--- src/rtl/uart_pkg.sv ---
`timescale 1ns/1ps
// Shared UART definitions: receiver state encodings and the bit-period helper.
// TX uses the same helper so that both ends of the link agree on the bit period.
package uart_pkg;

  localparam int unsigned DATA_BITS = 8;

  typedef enum logic [2:0] {
    ST_IDLE   = 3'd0,
    ST_START  = 3'd1,
    ST_DATA   = 3'd2,
    ST_PARITY = 3'd3,
    ST_STOP   = 3'd4,
    ST_BREAK  = 3'd5
  } rx_state_t;

  // Clocks per bit, rounded to nearest.
  function automatic int unsigned clks_per_bit(input int unsigned freq, input int unsigned baud);
    return (freq + baud / 2) / baud;
  endfunction

endpackage

--- src/rtl/uart_rx_sync.sv ---
`timescale 1ns/1ps
// Two-flop synchronizer for the asynchronous serial line.
// Both flops reset to 1 so the line reads idle during and just after reset.
module uart_rx_sync (
  input  logic clk,
  input  logic rst_n,
  input  logic d,
  output logic q
);

  logic meta;

  always_ff @(posedge clk) begin
    if (!rst_n) begin
      meta <= 1'b1;
      q    <= 1'b1;
    end else begin
      meta <= d;
      q    <= meta;
    end
  end

endmodule

--- src/rtl/uart_rx_v1.sv ---
`timescale 1ns/1ps
// UART receiver, 8N1 LSB first, mid-bit sampling, valid/ready output hold register.
// Define UART_RX_PARITY_EN to receive 8E1/8O1 frames (PARITY_ODD selects the sense).
module uart_rx_v1
  import uart_pkg::*;
#(
  parameter int unsigned CLK_FREQ_HZ = 1_840_000,
  parameter int unsigned BAUD_RATE   = 115_200,
  parameter bit          PARITY_ODD  = 1'b0
) (
  input  logic                 clk,
  input  logic                 rst_n,
  input  logic                 rx,
  output logic [DATA_BITS-1:0] rx_data,
  output logic                 rx_valid,
  input  logic                 rx_ready,
  output logic                 frame_err,
  output logic                 overrun_err,
  output logic                 parity_err,
  output logic                 busy
);

  localparam int unsigned CPB   = clks_per_bit(CLK_FREQ_HZ, BAUD_RATE);
  localparam int unsigned HALF  = CPB / 2;
  localparam int unsigned CNT_W = $clog2(CPB);
  localparam logic [CNT_W-1:0] CNT_LAST = CNT_W'(CPB - 1);
  localparam logic [CNT_W-1:0] CNT_MID  = CNT_W'(HALF - 1);

  rx_state_t            state;
  logic [CNT_W-1:0]     cnt;
  logic [2:0]           bit_cnt;
  logic [DATA_BITS-1:0] shift;
  logic                 rx_s;
  logic                 par_ok;

  uart_rx_sync u_sync (
    .clk   (clk),
    .rst_n (rst_n),
    .d     (rx),
    .q     (rx_s)
  );

`ifdef UART_RX_PARITY_EN
  logic par_bad;
  assign par_ok = ~par_bad;
`else
  logic unused_parity_odd;
  assign unused_parity_odd = PARITY_ODD;
  assign par_ok            = 1'b1;
  assign parity_err        = 1'b0;
`endif

  always_ff @(posedge clk) begin
    if (!rst_n) begin
      state       <= ST_IDLE;
      cnt         <= '0;
      bit_cnt     <= '0;
      shift       <= '0;
      rx_data     <= '0;
      rx_valid    <= 1'b0;
      frame_err   <= 1'b0;
      overrun_err <= 1'b0;
      busy        <= 1'b0;
`ifdef UART_RX_PARITY_EN
      parity_err  <= 1'b0;
      par_bad     <= 1'b0;
`endif
    end else begin
      frame_err   <= 1'b0;
      overrun_err <= 1'b0;
`ifdef UART_RX_PARITY_EN
      parity_err  <= 1'b0;
`endif
      // Consumer handshake; a delivery below on the same edge overrides this clear.
      if (rx_valid && rx_ready) begin
        rx_valid <= 1'b0;
      end

      case (state)
        ST_IDLE: begin
          if (!rx_s) begin
            state <= ST_START;
            cnt   <= '0;
            busy  <= 1'b1;
          end
        end

        ST_START: begin
          if (cnt == CNT_MID) begin
            cnt     <= '0;
            bit_cnt <= '0;
            if (!rx_s) begin
              state <= ST_DATA;
`ifdef UART_RX_PARITY_EN
              par_bad <= 1'b0;
`endif
            end else begin
              state <= ST_IDLE;
              busy  <= 1'b0;
            end
          end else begin
            cnt <= cnt + CNT_W'(1);
          end
        end

        ST_DATA: begin
          if (cnt == CNT_LAST) begin
            cnt     <= '0;
            shift   <= {rx_s, shift[DATA_BITS-1:1]};
            bit_cnt <= bit_cnt + 3'd1;
            if (bit_cnt == 3'd7) begin
`ifdef UART_RX_PARITY_EN
              state <= ST_PARITY;
`else
              state <= ST_STOP;
`endif
            end
          end else begin
            cnt <= cnt + CNT_W'(1);
          end
        end

`ifdef UART_RX_PARITY_EN
        ST_PARITY: begin
          if (cnt == CNT_LAST) begin
            cnt     <= '0;
            par_bad <= rx_s ^ (^shift) ^ PARITY_ODD;
            state   <= ST_STOP;
          end else begin
            cnt <= cnt + CNT_W'(1);
          end
        end
`endif

        ST_STOP: begin
          if (cnt == CNT_LAST) begin
            cnt <= '0;
`ifdef UART_RX_PARITY_EN
            parity_err <= par_bad;
`endif
            if (!rx_s) begin
              frame_err <= 1'b1;
              state     <= ST_BREAK;
            end else begin
              state <= ST_IDLE;
              busy  <= 1'b0;
              if (par_ok) begin
                if (!rx_valid || rx_ready) begin
                  rx_data  <= shift;
                  rx_valid <= 1'b1;
                end else begin
                  overrun_err <= 1'b1;
                end
              end
            end
          end else begin
            cnt <= cnt + CNT_W'(1);
          end
        end

        // Line held low after a bad stop bit: wait for idle before re-arming.
        ST_BREAK: begin
          if (rx_s) begin
            state <= ST_IDLE;
            busy  <= 1'b0;
          end
        end

        default: begin
          state <= ST_IDLE;
          busy  <= 1'b0;
        end
      endcase
    end
  end

endmodule

--- config.mk ---
export PLATFORM = asap7
export DESIGN_NAME = uart_rx_v1
export DESIGN_NICKNAME = d
export VERILOG_FILES = /design/src/rtl/uart_pkg.sv /design/src/rtl/uart_rx_sync.sv /design/src/rtl/uart_rx_v1.sv
export SDC_FILE = /design/constraint.sdc
export NUM_CORES = 1
export LEC_CHECK = 0
export ABC_CLOCK_PERIOD_IN_PS = 797
export BUFFER_PORTS_ARGS = -buffer_cell BUFx2_ASAP7_75t_R
export CORE_MARGIN = 0.5
export CORE_UTILIZATION = 45
export CORNER = TC
export DETAILED_ROUTE_END_ITERATION = 10
export PLACE_DENSITY = 0.73
export SYNTH_ARGS = -nofsm -noshare
export SYNTH_HDL_FRONTEND = slang
export SYNTH_SLANG_ARGS = --single-unit
--- constraint.sdc ---
# times in ps, capacitances in fF
create_clock -name clk -period 797 [get_ports clk]
set_input_delay 79.7 -clock clk [delete_from_list [all_inputs] [get_ports clk]]
set_output_delay 79.7 -clock clk [all_outputs]
set_load 5 [all_outputs]
Yosys cells after proc, flatten, opt, wreduce, memory -nomap -nowiden
Index checks and enable logic that the tools add are counted.
{"block": "totals", "regBits": 32, "input_bits": 4, "output_inout_bits": 13, "wordCells": 70}
{"block": "classes", "add_sub_neg": 2, "n_eq_ne": 13, "n_mux": 28, "bitwise": 1, "reduce_logical": 15}
{"cell": "2-to-1 mux 3 bit", "n": 9}
{"cell": "case mux 3 bit (5 select lines)", "n": 1}
{"cell": "2-to-1 mux 4 bit", "n": 3}
{"cell": "case mux 4 bit (3 select lines)", "n": 1}
{"cell": "AND reduction 4 bit", "n": 3}
{"cell": "2-to-1 mux 1 bit", "n": 11}
{"cell": "!= test 2 bit (second input constant)", "n": 5}
{"cell": "== test 3 bit (second input constant)", "n": 3}
{"cell": "case mux 3 bit (2 select lines)", "n": 1}
{"cell": "AND reduction 3 bit", "n": 2}
{"cell": "AND reduction 6 bit", "n": 1}
{"cell": "case mux 1 bit (5 select lines)", "n": 1}
{"cell": "adder 4 x 1 -> 4 bit (second input constant)", "n": 1}
{"cell": "== test 4 x 3 -> 1 bit (second input constant)", "n": 1}
{"cell": "== test 4 bit (second input constant)", "n": 1}
{"cell": "AND reduction 2 bit", "n": 2}
{"cell": "adder 3 x 1 -> 3 bit (second input constant)", "n": 1}
{"cell": "== test 3 x 1 -> 1 bit (second input constant)", "n": 1}
{"cell": "== test 3 x 2 -> 1 bit (second input constant)", "n": 1}
{"cell": "logical NOT 3 bit", "n": 1}
{"cell": "nonzero test 3 bit", "n": 1}
{"cell": "2-to-1 mux 2 bit", "n": 1}
{"cell": "!= test 2 x 1 -> 1 bit (second input constant)", "n": 1}
{"cell": "nonzero test 2 bit", "n": 1}
{"cell": "5 further kinds", "n": 5}

Logic depth before layout (Yosys ltp)
Gate-level depths: netlist (run 1).
{"block": "depth", "word_depth": 6, "depth_mapped": 8, "mapped_depth_nobuf": 5}

Modules after synthesis
From an unflattened synthesis (run 1), not the netlist that was laid out.
{"block": "unflattened", "cells_unflattened": 188, "area_unflattened_um2": 23.328}
{"mod": "uart_rx_v1", "instances": 1, "cells_per_inst": 182, "area_per_inst_um2": 22.351, "seq_area_each_um2": 8.748}
{"mod": "uart_rx_sync", "instances": 1, "cells_per_inst": 6, "area_per_inst_um2": 0.977, "seq_area_each_um2": 0.583}

Least setup slack after synthesis (run 1)
Ideal clock, no wire load.
{"block": "synth_path", "path_kind": "reg2reg", "start": "register cnt[0]", "end": "register rx_data[5]", "setup_ps": 20.1, "arrival_time_ps": 262.6, "t_required_ps": 776.9, "path_slack_ps": 514.3, "path_stages_with_launch": 8, "n_path_buf": 2, "period_less_slack_ps": 282.7, "path_cell_list": "DFFHQNx1 OR4x1 OR3x1 OR3x1 BUFx6f BUFx6f NAND2x1 OA211x2"}
{"block": "synth_between", "elab_chain_cells": 2}
{"element": "from (decl)", "line": "uart_rx_v1.sv:30", "source": "logic [CNT_W-1:0] cnt;"}
{"element": "from (signal assigned)", "line": "uart_rx_v1.sv:102", "source": "cnt <= cnt + CNT_W'(1);"}
{"element": "from (signal assigned)", "line": "uart_rx_v1.sv:119", "source": "cnt <= cnt + CNT_W'(1);"}
{"element": "from (signal assigned)", "line": "uart_rx_v1.sv:157", "source": "cnt <= cnt + CNT_W'(1);"}
{"element": "== test 4 bit", "line": "uart_rx_v1.sv:136", "source": "if (cnt == CNT_LAST) begin"}
{"element": "AND reduction 4 bit (no line)"}
{"element": "to (signal assigned)", "line": "uart_rx_v1.sv:149", "source": "rx_data <= shift;"}
{"element": "to (decl)", "line": "uart_rx_v1.sv:14", "source": "output logic [DATA_BITS-1:0] rx_data,"}
No other way between the ends.
A chain may end at the register's enable or synchronous reset.

Worst setup path in the final report (run 1)
Same ends and word-level chain as after synthesis.

==> impl_metrics.csv, run 1 <==
group,metric,value,unit
clocking,htree_levels,2,
critical_path,path_class,"register to register",
critical_path,endpoint_kind,"register",
critical_path,cp_slowest_cell,"OR3x1",
synth,synth_area,22.3,µm²
critical_path,crit_cells,5,
clocking,post_cts_resized,0,
place,gp_congestion,0.520,
place,portBuffers,15,
synth,synth_area_leaders,"DFFHQNx1, OA211x2, NAND2x1, INVx1, OR3x1",
clocking,clock_latency,51,ps
layout,n_antenna_cell,0,
route,drtPass1Iterations,4,
sta,timing.final.max_slew_violations,0,
route,post_drt_wl_per_cell,1.33,µm
synth,synth.net_count,186,
synth,synth_simple_gate_area_share,0.248,
job,drv_cap,0,
sta,period_needed,315,ps
critical_path,slowest_delay,77,ps
route,drt_iter0_drc,63,
outcome,status,"finished, final reports clean",
sta,setup_viol,0,
pwr,p_int,0.0642,mW
synth,ys_ff_latch,32,
route,num_vias,1475,
critical_path,worstSetupStartpointType,"register",
layout,fillers,250,
sta,finalCritPeriodShare,0.395,
layout,multi_input_area,10.5,µm²
die,die_w,8.04,µm
critical_path,worstPathRequired,836,ps
synth,synth_cells,182,
sta,holdWs,45.4,ps
synth,ys_types,26,
clocking,hold_buffers,0,
place,dpl.hpwl,231,µm
sta,worst_slew_margin_rel,0.545,
sta,tns,0,ps
layout,drive_above_1_share,0.316,
clocking,cts_tree,"built",
hold_path,hp-class,"register to register",
pwr,switching_power,0.0208,mW
die,coreArea,47.0,µm²
pwr,combPwrFrac,0.075,
sta,clock_skew,3.89,ps
die,fp.dieH,8.04,µm
synth,synth_compound_area_frac,0.215,
sta,rsz0062_at_grt,"false",
pwr,p_clk_frac,0.344,
layout,final-seq-area,9.33,µm²
route,ant_nets,0,
pwr,seqPwrFrac,0.581,
synth,ys_seq_area_frac,0.418,
route,via_per_inst,6.07,
synth,synthAdderAreaFrac,0.00588,
grt,track_usage,0.0683,
route,remaining_drc_errors,0,
grt,grt_overflow,0,
grt,grt_pass1_vias,1401,
pwr,p_leak,22.9,nW
critical_path,crit_path_frequent_cell,"OR3x1",
die,start_util,0.475,
clocking,cts_sinks,32,
critical_path,arrival,354,ps
pwr,max-vdd-ir-drop,0.000687,V
pwr,p_per_area,3470,nW/µm²
critical_path,crit_chain,"OR4x1, OR3x1, OR3x1, NAND2x1, OA211x2",
route,wirelength,322,µm
clocking,cts_buffer_depth,2,
synth,synth_comb_area_leader,"simple AND/OR/NAND/NOR gates",
sta,max_freq,3170,MHz
synth,synthXorXnorAreaFrac,0,
grt,grt_pass1_wl,572,µm
pwr,netSwitchingFraction,0.244,
die,pin_count,17,
layout,fin_area,24.5,µm²
die,die_area,64.7,µm²
synth,avgSynthCellArea,0.123,µm²
grt,grt_max_degree,34,
die,rows,25,
critical_path,path_delay_family,"simple AND/OR/NAND/NOR gates",
synth,synth_warnings,1,
layout,fin_util,0.521,
layout,area_growth,9.73,%
critical_path,cp_max_fo,16,
layout,fin_nets,196,
synth,synth_area_leader_cell,"DFFHQNx1",
critical_path,critPathBufInv,0,
clocking,path_clk_slew,31,ps
critical_path,ff2ff_path_depth,5,
sta,worstMarginPinSlew,145,ps
clocking,cts_root_buf,"BUFx2",
clocking,cts_setup_buffers,0,
clocking,numCtsBuffers,5,
hold_path,hold_path_depth,1,
synth,yosys.area.top_type_share,0.418,
sta,hold_viol_final,0,
place,placed_area,23.8,µm²
==> cell usage in the layout (no fill, tap or decap), types with 5 or more instances in the layout <==
| master | count |
|---|---|
| OA211x2 | 21 |
| AND2x2 | 8 |
| NAND2x1 | 20 |
| INVx1 | 32 |
| OA21x2 | 5 |
| AND3x1 | 8 |
| AO21x1 | 7 |
| OR3x1 | 9 |
| NOR2x1 | 7 |
| DFFHQNx1 | 32 |
| BUFx2 | 21 |
==> worst paths after layout <==
path	startpoint	endpoint	slack, ps
worst max register to register	cnt[0]	rx_data[5]	482
worst max-delay path	cnt[0]	rx_data[5]	482
worst min register to register	u_sync.meta	u_sync.q	45
worst min-delay path	u_sync.meta	u_sync.q	45
==> stage by stage <==
step	total power [mW]	instances	worst slack [ps]
2_1_floorplan	0.0574	182	514
3_3_place_gp	0.0577	235	492
3_5_place_dp	0.0578	235	483
4_1_cts	0.0855	243	482
5_1_grt	0.0874	243	471
6_report	0.0850	243	482
==> kinds of logic after synthesis <==
family	count (synthesis)
flops	32
compound gates	43
other cells	1
buf+inv	44
simple gates	61
fa+ha+maj	1
==> state kept, by name, indices dropped and copies added (netlist names) <==
register and flops:
bit_cnt 3, busy 1, cnt 4, frame_err 1, overrun_err 1, rx_data 8, rx_valid 1, shift 8
state 3, u_sync.meta 1, u_sync.q 1
==> synthesized netlist by cell type (all sizes together) <==
cell	count
DFFHQN	32
INV	32
OA211	21
NAND2	20
BUF	12
OR3	9
AND2	8
AND3	8
AO21	7
NOR2	7
OA21	5
OR4	4
AO32	3
AOI21	3
OAI21	3
OR2	2
AND4	1
AND5	1
AOI211	1
MAJ	1
NAND3	1
TIELO	1
==> final cells by class <==
class / instances / area share
tie: 1 / 0.00179
multi-input combinational: 105 / 0.427
tap: 50 / 0.0595
clock buffer: 7 / 0.0262
inverter: 32 / 0.0571
clock inverter: 1 / 0.00298
sequential: 32 / 0.381
timing repair buffer: 15 / 0.0446
==> power by group through the flow <==
stage	Combinational, mW	Clock (mW)	Sequential, mW
finish	0.00637	0.0292	0.0494
global route	0.00666	0.0313	0.0495
CTS	0.00636	0.0298	0.0494
floorplan	0.00671	0	0.0507
detailed placement	0.00634	0	0.0515
global placement	0.00625	0	0.0515
==> metal layers <==
layer / wire [µm] / track usage / vias to the layer above
M7: 0 / 0 / -
M6: 0 / 0 / 0
M5: 9 / 0.0278 / 0
M4: 26 / 0.0290 / 12
M3: 153 / 0.125 / 77
M2: 133 / 0.153 / 764
M1: - / - / 622
No activity file was read; power rests on OpenSTA's default activity.
==> run 2: changes to the inputs <==
ABC_CLOCK_PERIOD_IN_PS = 290   (was 797)
clock period = 290 ps   (was 797 ps; I/O delays follow)
==> run 2 against run 1 <==
Against the previous run: setup slack worse by 470 ps; count of clock-buffer cells in the layout is the same; largest power group unchanged; final area is 3.8% higher; critical endpoint is now rx_data[3]; largest cell class unchanged.
==> impl_metrics.csv, run 2 (synthesized netlist as in run 1, its figures left out) <==
group,metric,value,unit
outcome,status,"finished, final reports clean",
place,dpl.hpwl,259,µm
clocking,post_cts_resized,0,
sta,clock_skew,4.05,ps
critical_path,ff2ff_path_depth,6,
layout,n_antenna_cell,0,
die,coreArea,47.0,µm²
pwr,max-vdd-ir-drop,0.00183,V
route,ant_nets,0,
route,post_drt_wl_per_cell,1.40,µm
critical_path,slowest_delay,62,ps
die,die_area,64.7,µm²
sta,tns,0,ps
sta,worstMarginPinSlew,103,ps
pwr,p_leak,24.7,nW
clocking,htree_levels,2,
pwr,p_clk_frac,0.346,
grt,grt_pass1_wl,607,µm
clocking,cts_tree,"built",
route,m3WireLength,168,µm
clocking,path_clk_slew,30,ps
hold_path,hold_path_depth,3,
sta,period_needed,274,ps
pwr,seqPwrFrac,0.562,
route,drtPass1Iterations,2,
critical_path,cp_max_fo,16,
sta,rsz0062_at_grt,"false",
hold_path,hp-class,"input pin to register",
route,via_per_inst,6.13,
die,fp.dieH,8.04,µm
critical_path,arrival,315,ps
place,placed_area,24.6,µm²
sta,max_freq,3650,MHz
pwr,p_per_area,9380,nW/µm²
critical_path,crit_path_frequent_cell,"OR3x1",
grt,track_usage,0.0734,
critical_path,crit_chain,"OR4x1, OR3x1, OR3x1, BUFx3, NAND2x1, OA211x2",
critical_path,cp_slowest_cell,"DFFHQNx1",
clocking,cts_setup_buffers,0,
die,start_util,0.475,
grt,grt_pass1_vias,1460,
layout,multi_input_area,10.5,µm²
sta,setup_viol,0,
sta,finalCritPeriodShare,0.944,
layout,fin_nets,207,
layout,fin_util,0.541,
pwr,netSwitchingFraction,0.251,
route,wl_m4,22,µm
clocking,cts_root_buf,"BUFx2",
layout,fillers,261,
critical_path,worstSetupStartpointType,"register",
clocking,cts_buffer_depth,2,
layout,fin_area,25.4,µm²
sta,setup_ws,16.3,ps
die,pin_count,17,
critical_path,worstPathRequired,331,ps
place,dpl_worst_slack,18.1,ps
route,wl_m2,153,µm
layout,layout_common_cells,"INVx1, DFFHQNx1, BUFx2",
route,drt_iter0_drc,39,
pwr,p_int,0.179,mW
route,remaining_drc_errors,0,
clocking,hold_buffers,1,
critical_path,path_class,"register to register",
sta,holdWs,13.1,ps
clocking,clock_latency,51,ps
place,portBuffers,15,
layout,top_regs,"rx_data (8), shift (8), cnt (4)",
sta,hold_viol_final,0,
critical_path,worst-r2r-setup-slack,16,ps
layout,drive_above_1_share,0.353,
route,wirelength,355,µm
die,rows,25,
clocking,cts_sinks,32,
critical_path,endpoint_kind,"register",
grt,grt_overflow,0,
job,drv_cap,0,
layout,area_growth,13.9,%
place,gp_congestion,0.537,
sta,worst_slew_margin_rel,0.677,
sta,timing.final.max_slew_violations,0,
pwr,combPwrFrac,0.092,
clocking,numCtsBuffers,5,
route,num_vias,1558,
die,die_w,8.04,µm
pwr,switching_power,0.0599,mW
grt,grt_max_degree,34,
layout,final-seq-area,9.33,µm²
## run 2: cell count changes in the layout (fill, tap and decap cells not counted)
cell,delta
BUFx2,+2
BUFx3,+9
## run 2: metal layers
metal	track usage	part of all wire	up-vias
M6	0	0	0
M4	0.0360	0.062	18
M2	0.161	0.43	825
M1	-	-	644
M7	0	0	-
M3	0.136	0.47	71
M5	0.0271	0.031	0
## run 2: path summary, 6_finish.rpt
path,from,endpoint
min reg2reg,u_sync.meta,u_sync.q
max,cnt[3],rx_data[3]
max reg2reg,cnt[3],rx_data[3]
min,rx,u_sync.meta
## run 2: per-stage QoR
step	total power [mW]	std cells
after floorplan	0.158	182
after global placement	0.161	244
after detailed placement	0.161	244
after CTS	0.239	253
after global routing	0.245	254
final	0.238	254
## run 2: power by group through the flow
stage / sequential (mW) / clock (mW) / combinational (mW)
global placement: 0.140 / 0 / 0.0211
detailed placement: 0.140 / 0 / 0.0215
global route: 0.134 / 0.0883 / 0.0230
floorplan: 0.139 / 0 / 0.0184
finish: 0.134 / 0.0824 / 0.0221
CTS: 0.134 / 0.0829 / 0.0218
## run 2: layout make-up
cell class              count  area share
inverters                  32      0.0550
well taps                  50      0.0573
multi-input cells         105       0.411
clock buffers               7      0.0252
tie cells                   1     0.00172
flip-flops and latches     32       0.367
repair buffers             26      0.0797
clock inverters             1     0.00287
## run 2: worst max-delay path: cells and delay by family (launching register included)
family                 cells  cell delay, ps
AOI/OAI and AO/OA          1              27
buffers and inverters      1              33
DFF                        1              62
and+or+nand+nor            4             138
